**config.mk**
```make
export PLATFORM = ihp-sg13g2
export DESIGN_NAME = bram_stream_reader
export DESIGN_NICKNAME = d
export VERILOG_FILES = /design/src/rtl/bram_reader_pkg.sv /design/src/rtl/stream_skid_fifo.sv /design/src/rtl/bram_stream_reader.sv
export SDC_FILE = /design/constraint.sdc
export NUM_CORES = 1
export LEC_CHECK = 0
export ABC_CLOCK_PERIOD_IN_PS = 1950
export BUFFER_PORTS_ARGS = -buffer_cell sg13g2_buf_4
export CORE_ASPECT_RATIO = 1.2
export CORE_UTILIZATION = 55
export CTS_CLUSTER_DIAMETER = 80
export DETAILED_ROUTE_END_ITERATION = 7
export PLACE_DENSITY = 0.79
export SYNTH_ARGS = -nofsm -noshare
export SYNTH_HDL_FRONTEND = slang
export SYNTH_HIERARCHICAL = 1
export SYNTH_SLANG_ARGS = --single-unit
export TNS_END_PERCENT = 1
```
**constraint.sdc**
```tcl
create_clock -name clk -period 1.95 [get_ports clk]
set_input_delay 0.39 -clock clk [delete_from_list [all_inputs] [get_ports clk]]
set_output_delay 0.39 -clock clk [all_outputs]
set_load 0.03 [all_outputs]
```
**src/rtl/bram_reader_pkg.sv**
```systemverilog
// Shared types and read-latency configuration for bram_stream_reader.
// Define BRAM_STREAM_READER_OUTREG_EN when the RAM carries an output register (RdLat=2).
package bram_reader_pkg;

`ifdef BRAM_STREAM_READER_OUTREG_EN
  localparam int RdLat = 2;
`else
  localparam int RdLat = 1;
`endif

  // One slot per read that can be in the RAM pipeline, plus the one being presented.
  localparam int FifoDepth    = RdLat + 1;
  localparam int DefDataWidth = 16;

  typedef enum logic [1:0] {IDLE, ISSUE, DRAIN} state_e;

  typedef struct packed {
    logic [DefDataWidth-1:0] data;
    logic                    last;
  } Beat_t;

endpackage

```
**src/rtl/stream_skid_fifo.sv**
```systemverilog
// Small synchronous FIFO whose head entry is a flop, so the output side is fully registered.
// Entries shift toward slot 0 on pop; a push while full is legal only together with a pop.
module stream_skid_fifo
  import bram_reader_pkg::*;
#(
  parameter int  Depth = FifoDepth,
  parameter type T     = Beat_t,
  localparam int CW    = $clog2(Depth + 1)
) (
  input  logic          clk,
  input  logic          rst,
  input  logic          in_valid_i,
  output logic          in_ready_o,
  input  T              in_data_i,
  output logic          out_valid_o,
  input  logic          out_ready_i,
  output T              out_data_o,
  output logic [CW-1:0] count_o
);

  T              mem_q [Depth];
  T              mem_d [Depth];
  logic [CW-1:0] count_q, count_d;
  logic          push, pop;

  assign out_valid_o = (count_q != '0);
  assign pop         = out_valid_o && out_ready_i;
  assign in_ready_o  = (count_q < CW'(Depth)) || pop;
  assign push        = in_valid_i && in_ready_o;
  assign out_data_o  = mem_q[0];
  assign count_o     = count_q;

  always_comb begin
    mem_d   = mem_q;
    count_d = count_q;
    if (pop) begin
      for (int i = 0; i < Depth - 1; i++) mem_d[i] = mem_q[i+1];
      count_d = count_d - CW'(1);
    end
    if (push) begin
      for (int i = 0; i < Depth; i++)
        if (count_d == CW'(i)) mem_d[i] = in_data_i;
      count_d = count_d + CW'(1);
    end
  end

  always_ff @(posedge clk) begin
    if (rst) begin
      count_q <= '0;
      for (int i = 0; i < Depth; i++) mem_q[i] <= '0;
    end else begin
      count_q <= count_d;
      mem_q   <= mem_d;
    end
  end

endmodule

```
**src/rtl/bram_stream_reader.sv**
```systemverilog
// Burst reader: issues strided RAM reads under a credit limit and streams the words out.
// BRAM_STREAM_READER_OUTREG_EN (see bram_reader_pkg) selects RdLat=2 for output-registered RAMs.
module bram_stream_reader
  import bram_reader_pkg::*;
#(
  parameter int  DataWidth = 16,
  parameter int  Size      = 512,
  parameter int  MaxLen    = 512,
  localparam int AW        = $clog2(Size),
  localparam int LW        = $clog2(MaxLen + 1)
) (
  input  logic                 clk,
  input  logic                 rst,
  input  logic                 cmd_valid,
  output logic                 cmd_ready,
  input  logic [AW-1:0]        cmd_addr,
  input  logic [LW-1:0]        cmd_len,
  input  logic [AW-1:0]        cmd_stride,
  output logic                 bram_en,
  output logic [AW-1:0]        bram_addr,
  input  logic [DataWidth-1:0] bram_dout,
  output logic [DataWidth-1:0] m_tdata,
  output logic                 m_tvalid,
  input  logic                 m_tready,
  output logic                 m_tlast,
  output logic                 busy
);

  localparam int CW = $clog2(FifoDepth + 1);

  typedef struct packed {
    logic [DataWidth-1:0] data;
    logic                 last;
  } beat_t;

  state_e           state_q, state_d;
  logic [AW-1:0]    cur_q, cur_d, stride_q, stride_d, cur_wrap;
  logic [LW-1:0]    rem_q, rem_d;
  logic [RdLat-1:0] vld_pipe_q, last_pipe_q;
  logic [AW:0]      addr_sum;
  logic [CW-1:0]    in_flight, fifo_count;
  logic [CW:0]      occupancy;
  logic             issue, pop, fifo_valid;
  logic             unused_fifo_in_ready;
  beat_t            fifo_in, fifo_out;

  always_comb begin
    in_flight = '0;
    for (int i = 0; i < RdLat; i++) in_flight = in_flight + CW'(vld_pipe_q[i]);
  end

  // Counting this cycle's pop as freed space is what allows one issue per cycle at full rate.
  assign pop       = fifo_valid && m_tready;
  assign occupancy = {1'b0, in_flight} + {1'b0, fifo_count} - (CW+1)'(pop);
  assign issue     = (state_q == ISSUE) && (occupancy < (CW+1)'(FifoDepth)) && !rst;

  assign addr_sum = {1'b0, cur_q} + {1'b0, stride_q};
  assign cur_wrap = (addr_sum >= (AW+1)'(Size)) ? AW'(addr_sum - (AW+1)'(Size))
                                                : addr_sum[AW-1:0];

  assign cmd_ready = (state_q == IDLE) && !rst;
  assign busy      = (state_q != IDLE) && !rst;
  assign bram_en   = issue;
  assign bram_addr = cur_q;

  always_comb begin
    state_d  = state_q;
    cur_d    = cur_q;
    stride_d = stride_q;
    rem_d    = rem_q;
    unique case (state_q)
      IDLE: if (cmd_valid) begin
        cur_d    = cmd_addr;
        stride_d = cmd_stride;
        rem_d    = cmd_len;
        if (cmd_len != '0) state_d = ISSUE;
      end
      ISSUE: if (issue) begin
        cur_d = cur_wrap;
        rem_d = rem_q - LW'(1);
        if (rem_q == LW'(1)) state_d = DRAIN;
      end
      DRAIN: if (pop && fifo_out.last) state_d = IDLE;
      default: state_d = IDLE;
    endcase
  end

  always_ff @(posedge clk) begin
    if (rst) begin
      state_q     <= IDLE;
      cur_q       <= '0;
      stride_q    <= '0;
      rem_q       <= '0;
      vld_pipe_q  <= '0;
      last_pipe_q <= '0;
    end else begin
      state_q        <= state_d;
      cur_q          <= cur_d;
      stride_q       <= stride_d;
      rem_q          <= rem_d;
      vld_pipe_q[0]  <= issue;
      last_pipe_q[0] <= (rem_q == LW'(1));
      for (int i = 1; i < RdLat; i++) begin
        vld_pipe_q[i]  <= vld_pipe_q[i-1];
        last_pipe_q[i] <= last_pipe_q[i-1];
      end
    end
  end

  assign fifo_in.data = bram_dout;
  assign fifo_in.last = last_pipe_q[RdLat-1];

  stream_skid_fifo #(
    .Depth (FifoDepth),
    .T     (beat_t)
  ) u_fifo (
    .clk         (clk),
    .rst         (rst),
    .in_valid_i  (vld_pipe_q[RdLat-1]),
    .in_ready_o  (unused_fifo_in_ready),
    .in_data_i   (fifo_in),
    .out_valid_o (fifo_valid),
    .out_ready_i (m_tready),
    .out_data_o  (fifo_out),
    .count_o     (fifo_count)
  );

  assign m_tdata  = fifo_out.data;
  assign m_tvalid = fifo_valid;
  assign m_tlast  = fifo_valid && fifo_out.last;

endmodule

```
**ihp-sg13g2_excerpts/config.mk**
```make
# Excerpt of ihp-sg13g2/config.mk
# The design's config.mk overrides what is set with ?=.
export DONT_USE_CELLS += \
sg13g2_lgcp_1 \
sg13g2_sighold \
sg13g2_slgcp_1 \
sg13g2_dfrbp_2
export CORE_MARGIN ?= 17.5
export PLACE_DENSITY ?= 0.65
export MIN_ROUTING_LAYER    ?= Metal2
export MAX_ROUTING_LAYER    ?= Metal5
```
**ihp-sg13g2_excerpts/tech.lef**
```lef
# Excerpt of ihp-sg13g2/lef/sg13g2_tech.lef
LAYER Metal1
  TYPE ROUTING ;
  DIRECTION HORIZONTAL ;
  PITCH 0.42 ;
  WIDTH 0.16 ;
END Metal1
LAYER Metal2
  TYPE ROUTING ;
  DIRECTION VERTICAL ;
  PITCH 0.48 ;
  WIDTH 0.20 ;
END Metal2
LAYER Metal3
  TYPE ROUTING ;
  DIRECTION HORIZONTAL ;
  PITCH 0.42 ;
  WIDTH 0.20 ;
END Metal3
LAYER Metal4
  TYPE ROUTING ;
  DIRECTION VERTICAL ;
  PITCH 0.48 ;
  WIDTH 0.20 ;
END Metal4
LAYER Metal5
  TYPE ROUTING ;
  DIRECTION HORIZONTAL ;
  PITCH 0.42 ;
  WIDTH 0.20 ;
END Metal5
# Excerpt of ihp-sg13g2/lef/sg13g2_stdcell.lef
SITE CoreSite
  CLASS CORE ;
  SIZE 0.48 BY 3.78 ;
END CoreSite
```
**ihp-sg13g2_excerpts/setRC.tcl**
```tcl
# Excerpt of ihp-sg13g2/setRC.tcl
# Resistance in kohm and capacitance in pF, per um of wire. Final timing uses extracted values instead.
set_layer_rc -layer Metal2 -resistance 2.53519E-03 -capacitance 1.69121E-04
set_layer_rc -layer Metal3 -resistance 1.54329E-03 -capacitance 1.82832E-04
set_layer_rc -layer Metal4 -resistance 6.31424E-04 -capacitance 1.66454E-04
set_layer_rc -layer Metal5 -resistance 6.84051E-04 -capacitance 8.57431E-05
set_wire_rc -signal -resistance 2.07259E-03 -capacitance 1.73072E-04
set_wire_rc -clock -resistance 2.48603E-03 -capacitance 1.44812E-04
```
**ihp-sg13g2_excerpts/cells.lib**
```liberty
/* Excerpt of the cell library that the flow read, with its values unchanged. Cells: for some kinds
   of gate, the type with the most instances after synthesis (run 1). Some cells of the worst setup
   path after synthesis (run 1) are included. Some of that path's arcs have their delay table, with
   only the index points near the path's slews and loads. Where several tables fit an arc's edges,
   the slowest sets its delay; tables that set no delay on this path are left out. Further tables
   are examples, with their first few index points only. Everything else is left out. */
/* ihp-sg13g2/lib/sg13g2_stdcell_typ_1p20V_25C.lib */
library (sg13g2_stdcell_typ_1p20V_25C) {
  delay_model : table_lookup;
  capacitive_load_unit (1,pf);
  leakage_power_unit : "1pW";
  time_unit : "1ns";
  voltage_unit : "1V";
  nom_temperature : 25;
  nom_voltage : 1.2;
  operating_conditions (sg13g2_stdcell_typ_1p20V_25C) {
    process : 1;
    temperature : 25;
    voltage : 1.2;
  }
  power_lut_template (POWER_7x7ds1) {
    variable_1 : input_transition_time;
    variable_2 : total_output_net_capacitance;
  }
  lu_table_template (TIMING_DELAY_7x7ds1) {
    variable_1 : input_net_transition;
    variable_2 : total_output_net_capacitance;
  }
  power_lut_template (passive_POWER_7x1ds1) {
    variable_1 : input_transition_time;
  }
  cell (sg13g2_a221oi_1) {
    area : 14.5152;
    pin (Y) {
      direction : "output";
      function : "!((A1*A2)+(B1*B2)+C1)";
      max_capacitance : 0.3;
      timing () {
        related_pin : "A2";
        timing_sense : negative_unate;
        timing_type : combinational;
        when : "(A1 * B1 * !B2 * !C1)";
        cell_rise (TIMING_DELAY_7x7ds1) {
          index_1 ("0.0186, 0.0966");
          index_2 ("0.001, 0.0234");
          values ( \
            "0.118621, 0.318279", \
            "0.148888, 0.349803" \
          );
        }
      }
    }
    pin (A1) {
      direction : "input";
      capacitance : 0.00296655;
      rise_capacitance : 0.00294125;
      fall_capacitance : 0.00299185;
    }
    pin (A2) {
      direction : "input";
      capacitance : 0.00300247;
      rise_capacitance : 0.00305076;
      fall_capacitance : 0.00295419;
    }
    pin (B1) {
      direction : "input";
      capacitance : 0.00292453;
      rise_capacitance : 0.00291621;
      fall_capacitance : 0.00293285;
    }
    pin (B2) {
      direction : "input";
      capacitance : 0.00302059;
      rise_capacitance : 0.00308525;
      fall_capacitance : 0.00295594;
    }
    pin (C1) {
      direction : "input";
      capacitance : 0.0028559;
      rise_capacitance : 0.00293337;
      fall_capacitance : 0.00277843;
    }
  }
  cell (sg13g2_and4_1) {
    area : 14.5152;
    pin (X) {
      direction : "output";
      function : "(A*B*C*D)";
      max_capacitance : 0.3;
      timing () {
        related_pin : "C";
        timing_sense : positive_unate;
        timing_type : combinational;
        cell_rise (TIMING_DELAY_7x7ds1) {
          index_1 ("0.0186, 0.0966, 0.174");
          index_2 ("0.001, 0.0234, 0.039");
          values ( \
            "0.135677, 0.218892, 0.264012", \
            "0.163985, 0.247489, 0.292928", \
            "0.185561, 0.270213, 0.315775" \
          );
        }
      }
    }
    pin (A) {
      direction : "input";
      capacitance : 0.00236977;
      rise_capacitance : 0.0023564;
      fall_capacitance : 0.00238314;
    }
    pin (B) {
      direction : "input";
      capacitance : 0.00249579;
      rise_capacitance : 0.00253026;
      fall_capacitance : 0.00246131;
    }
    pin (C) {
      direction : "input";
      capacitance : 0.00249119;
      rise_capacitance : 0.00253497;
      fall_capacitance : 0.00244741;
    }
    pin (D) {
      direction : "input";
      capacitance : 0.00249915;
      rise_capacitance : 0.00255237;
      fall_capacitance : 0.00244592;
    }
  }
  cell (sg13g2_buf_8) {
    area : 23.5872;
    pin (X) {
      direction : "output";
      function : "A";
      max_capacitance : 2.4;
      timing () {
        related_pin : "A";
        timing_sense : positive_unate;
        timing_type : combinational;
        cell_rise (TIMING_DELAY_7x7ds1) {
          index_1 ("0.0186, 0.0966, 0.174");
          index_2 ("0.001, 0.1872");
          values ( \
            "0.0558704, 0.128711", \
            "0.0936785, 0.167695", \
            "0.118276, 0.194256" \
          );
        }
      }
    }
    pin (A) {
      direction : "input";
      capacitance : 0.00856578;
      rise_capacitance : 0.00870885;
      fall_capacitance : 0.00842272;
    }
  }
  cell (sg13g2_dfrbpq_1) {
    area : 48.9888;
    cell_leakage_power : 510.516;
    pin (Q) {
      direction : "output";
      function : "IQ";
      max_capacitance : 0.3;
      timing () {
        related_pin : "CLK";
        timing_sense : non_unate;
        timing_type : rising_edge;
        cell_rise (TIMING_DELAY_7x7ds1) {
          index_1 ("0.0186, 0.0966");
          index_2 ("0.001, 0.0234");
          values ( \
            "0.156312, 0.221556", \
            "0.193883, 0.259702" \
          );
        }
      }
    }
    pin (CLK) {
      direction : "input";
      capacitance : 0.00276968;
      rise_capacitance : 0.00296935;
      fall_capacitance : 0.00253673;
      internal_power () {
        rise_power (passive_POWER_7x1ds1) {
          index_1 ("0.0186, 0.0966");
          values ( \
            "0.0110468, 0.0106605" \
          );
        }
      }
    }
    pin (D) {
      direction : "input";
      capacitance : 0.00141962;
      rise_capacitance : 0.00140953;
      fall_capacitance : 0.00142972;
    }
    pin (RESET_B) {
      direction : "input";
      capacitance : 0.00508666;
      rise_capacitance : 0.00509659;
      fall_capacitance : 0.00507838;
    }
    ff (IQ,IQN) {
      clear : "RESET_B'";
      clocked_on : "CLK";
      next_state : "D";
    }
  }
  cell (sg13g2_nand2_1) {
    area : 7.2576;
    cell_leakage_power : 81.2456;
    pin (Y) {
      direction : "output";
      function : "!(A*B)";
      max_capacitance : 0.3;
    }
    pin (A) {
      direction : "input";
      capacitance : 0.00288593;
      rise_capacitance : 0.00292764;
      fall_capacitance : 0.00284422;
    }
    pin (B) {
      direction : "input";
      capacitance : 0.00297812;
      rise_capacitance : 0.00309603;
      fall_capacitance : 0.0028602;
    }
  }
  cell (sg13g2_nand2b_1) {
    area : 9.072;
    pin (Y) {
      direction : "output";
      function : "!(!A_N*B)";
      max_capacitance : 0.3;
      timing () {
        related_pin : "A_N";
        timing_sense : positive_unate;
        timing_type : combinational;
        cell_rise (TIMING_DELAY_7x7ds1) {
          index_1 ("0.0186, 0.0966");
          index_2 ("0.001, 0.0234");
          values ( \
            "0.0520899, 0.117563", \
            "0.0854411, 0.151485" \
          );
        }
      }
    }
    pin (A_N) {
      direction : "input";
      capacitance : 0.00224218;
      rise_capacitance : 0.0022721;
      fall_capacitance : 0.00221226;
    }
    pin (B) {
      direction : "input";
      capacitance : 0.00302537;
      rise_capacitance : 0.00314371;
      fall_capacitance : 0.00290704;
    }
  }
  cell (sg13g2_nor2b_1) {
    area : 9.072;
    cell_leakage_power : 130.258;
    pin (Y) {
      direction : "output";
      function : "!(A+!B_N)";
      max_capacitance : 0.3;
      internal_power () {
        related_pin : "B_N";
        rise_power (POWER_7x7ds1) {
          index_1 ("0.0186, 0.0966");
          index_2 ("0.001, 0.0234");
          values ( \
            "0.00436584, 0.0045332", \
            "0.00426615, 0.00448037" \
          );
        }
      }
    }
    pin (A) {
      direction : "input";
      capacitance : 0.00292348;
      rise_capacitance : 0.00299738;
      fall_capacitance : 0.00284958;
    }
    pin (B_N) {
      direction : "input";
      capacitance : 0.00226593;
      rise_capacitance : 0.00229613;
      fall_capacitance : 0.00223574;
    }
  }
  cell (sg13g2_o21ai_1) {
    area : 9.072;
    cell_leakage_power : 126.64;
    pin (Y) {
      direction : "output";
      function : "!((A1+A2)*B1)";
      max_capacitance : 0.3;
      timing () {
        related_pin : "A2";
        timing_sense : negative_unate;
        timing_type : combinational;
        cell_rise (TIMING_DELAY_7x7ds1) {
          index_1 ("0.0186, 0.0966, 0.174");
          index_2 ("0.001, 0.0234");
          values ( \
            "0.0584838, 0.216364", \
            "0.0878974, 0.251992", \
            "0.108542, 0.286795" \
          );
        }
      }
    }
    pin (A1) {
      direction : "input";
      capacitance : 0.00337155;
      rise_capacitance : 0.00346418;
      fall_capacitance : 0.00327892;
    }
    pin (A2) {
      direction : "input";
      capacitance : 0.0033406;
      rise_capacitance : 0.00352754;
      fall_capacitance : 0.00315366;
    }
    pin (B1) {
      direction : "input";
      capacitance : 0.00320963;
      rise_capacitance : 0.00329962;
      fall_capacitance : 0.00311964;
    }
  }
}
```
# Yosys cells after proc, flatten, opt, wreduce, memory -nomap -nowiden
# Cells that the tools add are included.
dict set report totals {
  register_bits 68
  inputBits 48
  wordCells 69
}
dict set report classes {
  add_sub_neg 7
  magnitude_cmp 3
  eq_ne 9
  mux 19
  reduce_logical 20
}
# cell n
set ops {}
lappend ops {{two-way mux 17 bit} 3}
lappend ops {{two-way mux 34 bit} 1}
lappend ops {{two-way mux 9 bit} 3}
lappend ops {{two-way mux 10 bit} 2}
lappend ops {{case mux 10 bit (2 select lines)} 1}
lappend ops {{case mux 9 bit (2 select lines)} 1}
lappend ops {{two-way mux 2 bit} 7}
lappend ops {{adder 9 x 9 -> 10 bit} 1}
lappend ops {{equality test 10 x 1 -> 1 bit (second input constant)} 1}
lappend ops {{>= comparator 10 bit (second input constant)} 1}
lappend ops {{nonzero test 10 bit} 1}
lappend ops {{subtractor 10 x 1 -> 10 bit (second input constant)} 1}
lappend ops {{subtractor 9 x 1 -> 9 bit (second input constant)} 1}
lappend ops {{logical AND 1 bit} 8}
lappend ops {{!= test 2 bit (second input constant)} 3}
lappend ops {{case mux 2 bit (3 select lines)} 1}
lappend ops {{nonzero test 2 bit} 3}
lappend ops {{AND reduction 5 bit} 1}
lappend ops {{equality test 2 x 1 -> 1 bit (second input constant)} 2}
lappend ops {{logical NOT 2 bit} 2}
lappend ops {{!= test 2 x 1 -> 1 bit (second input constant)} 2}
lappend ops {{AND reduction 2 bit} 2}
lappend ops {{adder 1 x 2 -> 3 bit} 1}
lappend ops {{less-than comparator 3 x 2 -> 1 bit (second input constant)} 1}
lappend ops {{8 further kinds} 8}

# Longest topological paths before layout
# Gate-level depths: netlist (run 1).
dict set report depth {
  word_depth 8
  mapped_depth 12
}

# Hierarchy
# Netlist (run 1), hierarchy kept.
# module instances cells_per_inst area_each_um2
set by_module_without_submodules {}
lappend by_module_without_submodules {bram_stream_reader 1 295 4110.8}
lappend by_module_without_submodules {stream_skid_fifo 1 214 3701.3}

# Worst setup path before layout (run 1)
# Ideal clock, no wire load.
dict set report synth_timing {
  path_kind {reg2reg}
  from {register u_fifo.count_q[1], in the netlist u_fifo/count_o[1]}
  to {register rem_q[0]}
  arrival_ps 1379
  required_time_ps 1812
  setup_slack_ps 432
  stages_incl_launch_ff 12
  path_buffers 4
  path_cell_list {dfrbpq_1 > buf_8 > or2_1 > nand2_2 > o21ai_1 > and4_1 > buf_4 > nand2b_1 > buf_8 > buf_8 > o21ai_1 > a221oi_1}
}
dict set report synth_via {
  elab_chain_cells 8
  word_cells_on_any_way 9
  classes_between {add/sub: 2; order compare: 1; eq/ne: 1; reduce/logical: 5}
}
# element line_no
set synth_rtl {}
lappend synth_rtl {{start: declaration} stream_skid_fifo.sv:23} ;# logic [CW-1:0] count_q, count_d;
lappend synth_rtl {{start signal: assignment} stream_skid_fifo.sv:52} ;# count_q <= count_d;
lappend synth_rtl {{nonzero test 2 bit} stream_skid_fifo.sv:26} ;# assign out_valid_o = (count_q != '0);
lappend synth_rtl {{named net m_tvalid} bram_stream_reader.sv:23} ;# output logic m_tvalid,
lappend synth_rtl {{logical AND 1 bit} bram_stream_reader.sv:53} ;# assign pop = fifo_valid && m_tready;
lappend synth_rtl {{subtractor 3 x 1 -> 3 bit} bram_stream_reader.sv:54} ;# assign occupancy = {1'b0, in_flight} + {1'b0, fifo_count} - (CW+1)'(pop);
lappend synth_rtl {{less-than comparator 3 x 2 -> 1 bit} bram_stream_reader.sv:55} ;# assign issue = (state_q == ISSUE) && (occupancy < (CW+1)'(FifoDepth)) && !rst;
lappend synth_rtl {{logical AND 1 bit (2 in a row)} bram_stream_reader.sv:55}
lappend synth_rtl {{named net bram_en} bram_stream_reader.sv:19} ;# output logic bram_en,
lappend synth_rtl {{!= test 2 bit (no line)} n/a}
lappend synth_rtl {{AND reduction 3 bit (no line)} n/a}
lappend synth_rtl {{end signal: assignment} bram_stream_reader.sv:100} ;# rem_q <= rem_d;
lappend synth_rtl {{end: declaration} bram_stream_reader.sv:38} ;# logic [LW-1:0] rem_q, rem_d;
# The timed path passes the listed nets, and every way through them passes these cells.
# A chain may end at the register's enable or synchronous reset.

# Final worst setup path (run 1)
dict set report layout_timing {
  from {register u_fifo.count_q[0], in the netlist u_fifo/count_o[0]}
  to {output bram_en}
}
dict set report layout_via {
  elab_chain_cells 6
  word_cells_on_any_way 7
  classes_between {add/sub: 2; order compare: 1; reduce/logical: 4}
}
# element line_no
set layout_rtl {}
lappend layout_rtl {{branches (longest 2 deep; another with adder 1 x 2 -> 3 bit)} n/a}
lappend layout_rtl {{subtractor 3 x 1 -> 3 bit *} bram_stream_reader.sv:54}
lappend layout_rtl {{less-than comparator 3 x 2 -> 1 bit *} bram_stream_reader.sv:55}
lappend layout_rtl {{logical AND 1 bit * (2 in a row)} bram_stream_reader.sv:55}
lappend layout_rtl {{end: declaration} bram_stream_reader.sv:19}
# Mark *: on every way between the ends.

# Use of the excerpt's cells after synthesis (run 1)
# cell_type n area_um2
set synth_cells_by_type {}
lappend synth_cells_by_type {dfrbpq_1 68 3331.2}
lappend synth_cells_by_type {nor2b_1 42 381.0}
lappend synth_cells_by_type {nand2_1 39 283.0}
lappend synth_cells_by_type {o21ai_1 37 335.7}
lappend synth_cells_by_type {a221oi_1 21 304.8}
lappend synth_cells_by_type {nand2b_1 9 81.6}
lappend synth_cells_by_type {buf_8 7 165.1}
lappend synth_cells_by_type {and4_1 2 29.0}
lappend synth_cells_by_type {{types not in the excerpt (31)} 284 2900.5}
lappend synth_cells_by_type {{all cells} 509 7812.1}

# Cell delays on the worst setup path before layout (run 1)
# Ideal clock, no wire load.
dict set report synth_launch {
  path_kind {reg2reg}
  launch_clock_arrival_ns 0.0000
}
# cell_type pins edge_in_out in_slew_ns load_pF arc_delay_ns
set synth_path_arcs {}
lappend synth_path_arcs {dfrbpq_1 CLK->Q rise->rise 0.0000 0.0177 0.1959}
lappend synth_path_arcs {buf_8 A->X rise->rise 0.0812 0.0271 0.0966}
lappend synth_path_arcs {or2_1 B->X rise->rise 0.0297 0.0414 0.1727}
lappend synth_path_arcs {nand2_2 A->Y rise->fall 0.1756 0.0083 0.0840}
lappend synth_path_arcs {o21ai_1 A2->Y fall->rise 0.0628 0.0051 0.1045}
lappend synth_path_arcs {and4_1 C->X rise->rise 0.0919 0.0039 0.1729}
lappend synth_path_arcs {buf_4 A->X rise->rise 0.0427 0.0470 0.1214}
lappend synth_path_arcs {nand2b_1 A_N->Y rise->rise 0.0634 0.0087 0.0939}
lappend synth_path_arcs {buf_8 A->X rise->rise 0.0548 0.0376 0.0878}
lappend synth_path_arcs {buf_8 A->X rise->rise 0.0336 0.0319 0.0752}
lappend synth_path_arcs {o21ai_1 B1->Y rise->fall 0.0299 0.0030 0.0421}
lappend synth_path_arcs {a221oi_1 A2->Y fall->rise 0.0444 0.0014 0.1323}
dict set report synth_capture {
  arrival_ns 1.3793
  required_time_ns 1.8116
  setup_slack_ns 0.4324
}

==> results of run 1 <==
area by class of cell:
cell class                 instances  area, um2  share of cell area
clock buffer                      17        392              0.0407
clock inverter                    12       65.3             0.00678
inverter                          27        147              0.0152
multi-input combinational        356       3710               0.384
sequential                        68       3330               0.346
tie                               68        494              0.0512
timing repair buffer             129       1500               0.156
sequential cells by signal, summed over array words and instances, names as in the netlist:
signal,cells
u_fifo/mem_q,17
u_fifo/out_data_o,17
rem_q,10
bram_addr,9
stride_q,9
state_q,2
u_fifo/count_o,2
last_pipe_q,1
vld_pipe_q,1
worst max-delay path, delay by kind of cell (launching register included):
family / cells / cell delay (ps)
AO/OA/AOI/OAI: 1 / 120
buffers and inverters: 1 / 160
flip-flops: 1 / 210
AND/OR/NAND/NOR: 3 / 470
stage by stage:
| step | hold WS [ps] | cell area [um2] | worst slack, ps | utilization | instances |
|---|---|---|---|---|---|
| 2_1_floorplan | 276 | 8280 | 434 | - | 574 |
| 3_3_place_gp | 291 | 9180 | 346 | 0.661 | 648 |
| 3_5_place_dp | 294 | 9180 | 274 | 0.661 | 648 |
| 4_1_cts | 210 | 9640 | 250 | 0.694 | 677 |
| 5_1_grt | 188 | 9640 | 134 | 0.694 | 677 |
| 6_report | 220 | 9640 | 255 | 0.694 | 677 |
where the power goes:
| group | switching [mW] | total, mW | internal (mW) |
|---|---|---|---|
| clock network | 0.412 | 1.05 | 0.636 |
| logic | 0.309 | 0.553 | 0.244 |
| registers | 0.0497 | 2.05 | 2.00 |
| total | 0.770 | 3.65 | 2.88 |
path summary, 6_finish.rpt:
path | endpoint | cells past startpoint
worst max register to register | rem_q[2] | 9
worst max-delay path | bram_en | 5
worst min-delay path | u_fifo/out_data_o[1] | 2
worst min register to register | u_fifo/out_data_o[9] | 2
routing by layer:
layer	routed length, um	part of all wire	vias to the layer above	GRT usage
Metal1	-	-	2067	-
Metal2	8510	0.56	1737	0.250
Metal3	6120	0.40	147	0.127
Metal4	651	0.043	0	0.000779
Metal5	0	0	-	0
==> run_summary.xml, run 1 <==
<?xml version="1.0" encoding="UTF-8"?>
<metrics>
  <group name="status">
    <metric name="run_status" unit="">complete, but fails checks</metric>
    <metric name="violations" unit="">fanout limit</metric>
  </group>
  <group name="placement">
    <metric name="gp_congestion" unit="">0.514</metric>
    <metric name="i_o_buffers" unit="">77</metric>
    <metric name="dp.final_hpwl" unit="mm">12.0</metric>
  </group>
  <group name="worst_setup_path">
    <metric name="critPathMaxFanout" unit="">6</metric>
    <metric name="critPathSlowestCell" unit="">sg13g2_and4_1</metric>
    <metric name="critPathArrivalTime" unit="ps">1310</metric>
    <metric name="crit_path_max_incr_delay" unit="ps">260</metric>
    <metric name="cp-startpoint" unit="">u_fifo/count_o[0]</metric>
    <metric name="cp_cell_sequence" unit="">or2_1 -&gt; nand2_2 -&gt; o21ai_1 -&gt; and4_1 -&gt; buf_4</metric>
    <metric name="timing.rr.start" unit="">u_fifo/count_o[0]</metric>
    <metric name="startpoint_type" unit="">flop</metric>
    <metric name="flop2flop_setup_slack" unit="ps">360</metric>
    <metric name="worst_setup_path_end_kind" unit="">output pin</metric>
    <metric name="timing_worst_setup_path_type" unit="">flop to output pin</metric>
    <metric name="critical_path_required" unit="ps">1560</metric>
  </group>
  <group name="timing">
    <metric name="summed_negative_setup_slack_over_all_endpoints" unit="ps">0</metric>
    <metric name="finalClockSkew" unit="ps">5.03</metric>
    <metric name="headroom_to_the_max_slew_limit" unit="">0.838</metric>
    <metric name="drv_slew" unit="">0</metric>
    <metric name="hold_violation_total_from_the_final_report" unit="">0</metric>
    <metric name="period_minus_slack" unit="ps">1700</metric>
    <metric name="max_freq" unit="MHz">590</metric>
    <metric name="rsz0062_at_grt" unit="">no</metric>
    <metric name="tightest_slew" unit="ps">405</metric>
    <metric name="number_of_max_fanout_violations_in_the_final_report" unit="">1</metric>
    <metric name="setup_viol" unit="">0</metric>
    <metric name="timing.final.crit_share" unit="">0.869</metric>
  </group>
  <group name="floorplan">
    <metric name="standard_cell_core_area" unit="um2">13900</metric>
    <metric name="num_io_pins" unit="">78</metric>
    <metric name="num_tap_cells" unit="">0</metric>
    <metric name="placement_rows" unit="">34</metric>
    <metric name="die_h" unit="um">165</metric>
    <metric name="design.die.area" unit="um2">23800</metric>
    <metric name="start_util" unit="">0.562</metric>
    <metric name="die_x" unit="um">144</metric>
  </group>
  <group name="power">
    <metric name="vdd_ir_drop_max" unit="V">0.00542</metric>
    <metric name="power" unit="mW">3.65</metric>
    <metric name="power-per-cell-area" unit="nW/um2">379</metric>
    <metric name="power.static_leakage" unit="nW">320</metric>
  </group>
  <group name="detailed_routing">
    <metric name="drc" unit="">0</metric>
    <metric name="drtAntennaViolNets" unit="">0</metric>
    <metric name="drt_first_iter_violations" unit="">268</metric>
    <metric name="detailroute.via_count" unit="">3951</metric>
    <metric name="drt_pass1_iterations" unit="">5</metric>
    <metric name="detail_route.wl_per_cell" unit="um">22.6</metric>
    <metric name="route.detailed.vias_per_inst" unit="">5.84</metric>
    <metric name="routed_wirelength" unit="mm">15.3</metric>
  </group>
  <group name="finish">
    <metric name="final_cell_mix" unit="">79 x sg13g2_buf_4, 68 x sg13g2_dfrbpq_1, 68 x sg13g2_tiehi, 50 x sg13g2_buf_1, 42 x sg13g2_nor2b_1</metric>
    <metric name="layout.filler_cells" unit="">691</metric>
    <metric name="final_layout_size_suffix_gt1_frac" unit="">0.174</metric>
    <metric name="num_antenna_cells" unit="">0</metric>
    <metric name="layout.cells.most_common" unit="">sg13g2_buf_4</metric>
    <metric name="area_delta_synth_final" unit="%">23.5</metric>
    <metric name="final_net_count" unit="">715</metric>
  </group>
  <group name="logic_synthesis">
    <metric name="synthesis.instances" unit="">508</metric>
    <metric name="synth.yosys.warnings" unit="">4</metric>
    <metric name="synth.avg_cell_area" unit="um2">15.4</metric>
    <metric name="synthesis.area" unit="um2">7800</metric>
  </group>
  <group name="clock_tree">
    <metric name="cts_sinks" unit="">68</metric>
    <metric name="post_cts_hold_buffer_count" unit="">0</metric>
    <metric name="cts.clk_slew.worst_paths" unit="ps">30</metric>
    <metric name="cts.repair.resized" unit="">0</metric>
    <metric name="cts-root-buf" unit="">sg13g2_buf_4</metric>
    <metric name="cts_tree" unit="">built</metric>
    <metric name="tritoncts.num_buffers" unit="">17</metric>
    <metric name="clk_latency" unit="ps">330</metric>
    <metric name="htree_num_levels" unit="">4</metric>
    <metric name="cts.path.max_buffers" unit="">2</metric>
    <metric name="cts_post_setup_buffers_inserted" unit="">0</metric>
  </group>
  <group name="flow_run">
    <metric name="maxCapViolCount" unit="">0</metric>
  </group>
  <group name="min_path">
    <metric name="hp-class" unit="">input port to flop</metric>
    <metric name="hold_path.startpoint" unit="">rst</metric>
  </group>
  <group name="grt">
    <metric name="track_usage" unit="">0.0909</metric>
    <metric name="grt_antenna_before_repair" unit="">0</metric>
    <metric name="via_count_of_the_first_global_routing_pass" unit="">3876</metric>
    <metric name="overflow" unit="">0</metric>
    <metric name="grt_pass1_wl" unit="mm">24.5</metric>
    <metric name="grt_start_max_net_pins" unit="">17</metric>
  </group>
</metrics>
Power figures use the tool's default switching activity.
==> run 2, diff against run 1 <==
--- a/config.mk
+++ b/config.mk
@@ -8,10 +8,10 @@
 export ABC_CLOCK_PERIOD_IN_PS = 1950
 export BUFFER_PORTS_ARGS = -buffer_cell sg13g2_buf_4
 export CORE_ASPECT_RATIO = 1.2
-export CORE_UTILIZATION = 55
+export CORE_UTILIZATION = 50
 export CTS_CLUSTER_DIAMETER = 80
 export DETAILED_ROUTE_END_ITERATION = 7
-export PLACE_DENSITY = 0.79
+export PLACE_DENSITY = 0.73
 export SYNTH_ARGS = -nofsm -noshare
 export SYNTH_HDL_FRONTEND = slang
 export SYNTH_HIERARCHICAL = 1
==> run 2 against run 1 <==
The flow still finishes with violations (fanout limit); clock power about the same; routed wire length down 0.37%; combinational power down 0.7%; setup slack worse by 71 ps; clock skew about the same.
==> run_summary.xml, run 2 (synthesis results as in run 1) <==
<?xml version="1.0" encoding="UTF-8"?>
<metrics>
  <group name="timing">
    <metric name="drv_slew" unit="">0</metric>
    <metric name="headroom_to_the_max_slew_limit" unit="">0.827</metric>
    <metric name="timing.final.crit_share" unit="">0.906</metric>
    <metric name="setup_viol" unit="">0</metric>
    <metric name="finalClockSkew" unit="ps">5.35</metric>
    <metric name="hold_violation_total_from_the_final_report" unit="">0</metric>
    <metric name="tightest_slew" unit="ps">435</metric>
    <metric name="max_freq" unit="MHz">566</metric>
    <metric name="summed_negative_setup_slack_over_all_endpoints" unit="ps">0</metric>
    <metric name="period_minus_slack" unit="ps">1770</metric>
    <metric name="number_of_max_fanout_violations_in_the_final_report" unit="">1</metric>
    <metric name="rsz0062_at_grt" unit="">no</metric>
  </group>
  <group name="clock_tree">
    <metric name="cts_post_setup_buffers_inserted" unit="">0</metric>
    <metric name="cts.path.max_buffers" unit="">2</metric>
    <metric name="htree_num_levels" unit="">4</metric>
    <metric name="cts_tree" unit="">built</metric>
    <metric name="tritoncts.num_buffers" unit="">17</metric>
    <metric name="post_cts_hold_buffer_count" unit="">0</metric>
    <metric name="cts.clk_slew.worst_paths" unit="ps">30</metric>
    <metric name="clk_latency" unit="ps">330</metric>
    <metric name="cts.repair.resized" unit="">0</metric>
    <metric name="cts_sinks" unit="">68</metric>
    <metric name="cts-root-buf" unit="">sg13g2_buf_4</metric>
  </group>
  <group name="finish">
    <metric name="area_delta_synth_final" unit="%">23.2</metric>
    <metric name="final_net_count" unit="">713</metric>
    <metric name="area_of_combinational_cells_with_multiple_inputs" unit="um2">3710</metric>
    <metric name="final_layout_size_suffix_gt1_frac" unit="">0.173</metric>
    <metric name="layout.filler_cells" unit="">814</metric>
    <metric name="final_cell_mix" unit="">78 x sg13g2_buf_4, 68 x sg13g2_dfrbpq_1, 68 x sg13g2_tiehi, 49 x sg13g2_buf_1, 42 x sg13g2_nor2b_1</metric>
    <metric name="layout.cells.most_common" unit="">sg13g2_buf_4</metric>
    <metric name="ff_latch_area" unit="um2">3330</metric>
    <metric name="num_antenna_cells" unit="">0</metric>
  </group>
  <group name="placement">
    <metric name="gp_congestion" unit="">0.531</metric>
    <metric name="dp.final_hpwl" unit="mm">11.7</metric>
    <metric name="i_o_buffers" unit="">77</metric>
  </group>
  <group name="detailed_routing">
    <metric name="routed_wirelength" unit="mm">15.2</metric>
    <metric name="drt_pass1_iterations" unit="">5</metric>
    <metric name="drc" unit="">0</metric>
    <metric name="route.detailed.vias_per_inst" unit="">5.81</metric>
    <metric name="detailroute.via_count" unit="">3920</metric>
    <metric name="drtAntennaViolNets" unit="">0</metric>
    <metric name="detail_route.wl_per_cell" unit="um">22.6</metric>
    <metric name="drt_first_iter_violations" unit="">236</metric>
  </group>
  <group name="floorplan">
    <metric name="num_io_pins" unit="">78</metric>
    <metric name="design.die.area" unit="um2">25600</metric>
    <metric name="die_h" unit="um">172</metric>
    <metric name="standard_cell_core_area" unit="um2">15100</metric>
    <metric name="num_tap_cells" unit="">0</metric>
    <metric name="placement_rows" unit="">35</metric>
    <metric name="start_util" unit="">0.519</metric>
    <metric name="die_x" unit="um">149</metric>
  </group>
  <group name="worst_setup_path">
    <metric name="timing_worst_setup_path_type" unit="">flop to output pin</metric>
    <metric name="timing.rr.start" unit="">bram_addr[1]</metric>
    <metric name="critical_path_required" unit="ps">1560</metric>
    <metric name="worst_setup_path_end_kind" unit="">output pin</metric>
    <metric name="critPathMaxFanout" unit="">5</metric>
    <metric name="cp-startpoint" unit="">u_fifo/count_o[0]</metric>
    <metric name="critPathArrivalTime" unit="ps">1380</metric>
    <metric name="startpoint_type" unit="">flop</metric>
  </group>
  <group name="power">
    <metric name="clock_power_share" unit="">0.289</metric>
    <metric name="netSwitchingFraction" unit="">0.212</metric>
    <metric name="power.static_leakage" unit="nW">390</metric>
    <metric name="p_seq_frac" unit="">0.561</metric>
    <metric name="power" unit="mW">3.65</metric>
    <metric name="power-per-cell-area" unit="nW/um2">380</metric>
    <metric name="cellInternalPower" unit="mW">2.88</metric>
    <metric name="p_comb_frac" unit="">0.150</metric>
    <metric name="vdd_ir_drop_max" unit="V">0.00403</metric>
    <metric name="p_sw" unit="mW">0.774</metric>
  </group>
  <group name="grt">
    <metric name="grt_antenna_before_repair" unit="">0</metric>
    <metric name="grt_pass1_wl" unit="mm">24.5</metric>
    <metric name="overflow" unit="">0</metric>
    <metric name="grt_start_max_net_pins" unit="">17</metric>
    <metric name="grtUsagemetal2" unit="">0.218</metric>
    <metric name="track_usage" unit="">0.0831</metric>
    <metric name="via_count_of_the_first_global_routing_pass" unit="">3960</metric>
    <metric name="busiest_layer" unit="">Metal2</metric>
    <metric name="globalRoutemetal3Util" unit="">0.123</metric>
    <metric name="grt_use_metal4" unit="">0.00287</metric>
  </group>
  <group name="min_path">
    <metric name="hp-class" unit="">input port to flop</metric>
    <metric name="hold_path.startpoint" unit="">cmd_stride[7]</metric>
  </group>
  <group name="flow_run">
    <metric name="maxCapViolCount" unit="">0</metric>
  </group>
  <group name="status">
    <metric name="violations" unit="">fanout limit</metric>
    <metric name="run_status" unit="">complete, but fails checks</metric>
  </group>
</metrics>
## run 2: cell count changes in the layout (fill, tap and decap cells not counted), sizes merged
cell	previous run	this run
buf	146	144
## run 2: metal layers
layer	wire, um	up-vias
Metal5	0	-
Metal1	-	2070
Metal3	6420	100
Metal4	571	0
Metal2	8230	1750
## run 2: cell type report
type / instances / share of cell area
repair buffers: 127 / 0.154
multi-input cells: 356 / 0.385
tie cells: 68 / 0.0513
clock buffers: 17 / 0.0408
inverters: 27 / 0.0153
clock inverters: 12 / 0.00679
flip-flops and latches: 68 / 0.346
## run 2: metrics by stage
stage	cell area, um2	setup slack, ps	utilization	hold WS, ps	instances
floorplan	8280	434	-	276	574
global placement	9160	340	0.609	288	646
detailed placement	9160	312	0.609	297	646
global route	9620	44.6	0.639	199	675
finish	9620	184	0.639	229	675
CTS	9620	167	0.639	218	675
## run 2: worst max-delay path: stages (launching register included)
cell             delay [ps]
sg13g2_dfrbpq_1         210
sg13g2_or2_1            150
sg13g2_nand2_2           80
sg13g2_o21ai_1          120
sg13g2_and4_1           220
sg13g2_buf_1            140
sg13g2_buf_4            140
## run 2: worst paths after layout
kind / end / slack [ps] / depth (start not counted)
worst min-delay path: stride_q[7] / 230 / 3
worst min register to register: u_fifo/out_data_o[11] / 300 / 2
worst max register to register: bram_addr[8] / 410 / 7
worst max-delay path: bram_en / 180 / 6
## run 2: power groups by stage
stage	Combinational (mW)	Clock, mW	Sequential, mW
6_report	0.549	1.05	2.05
5_1_grt	0.605	1.14	2.05
4_1_cts	0.547	1.08	2.05
3_5_place_dp	0.543	0	2.07
3_3_place_gp	0.534	0	2.06
2_1_floorplan	0.375	0	2.07
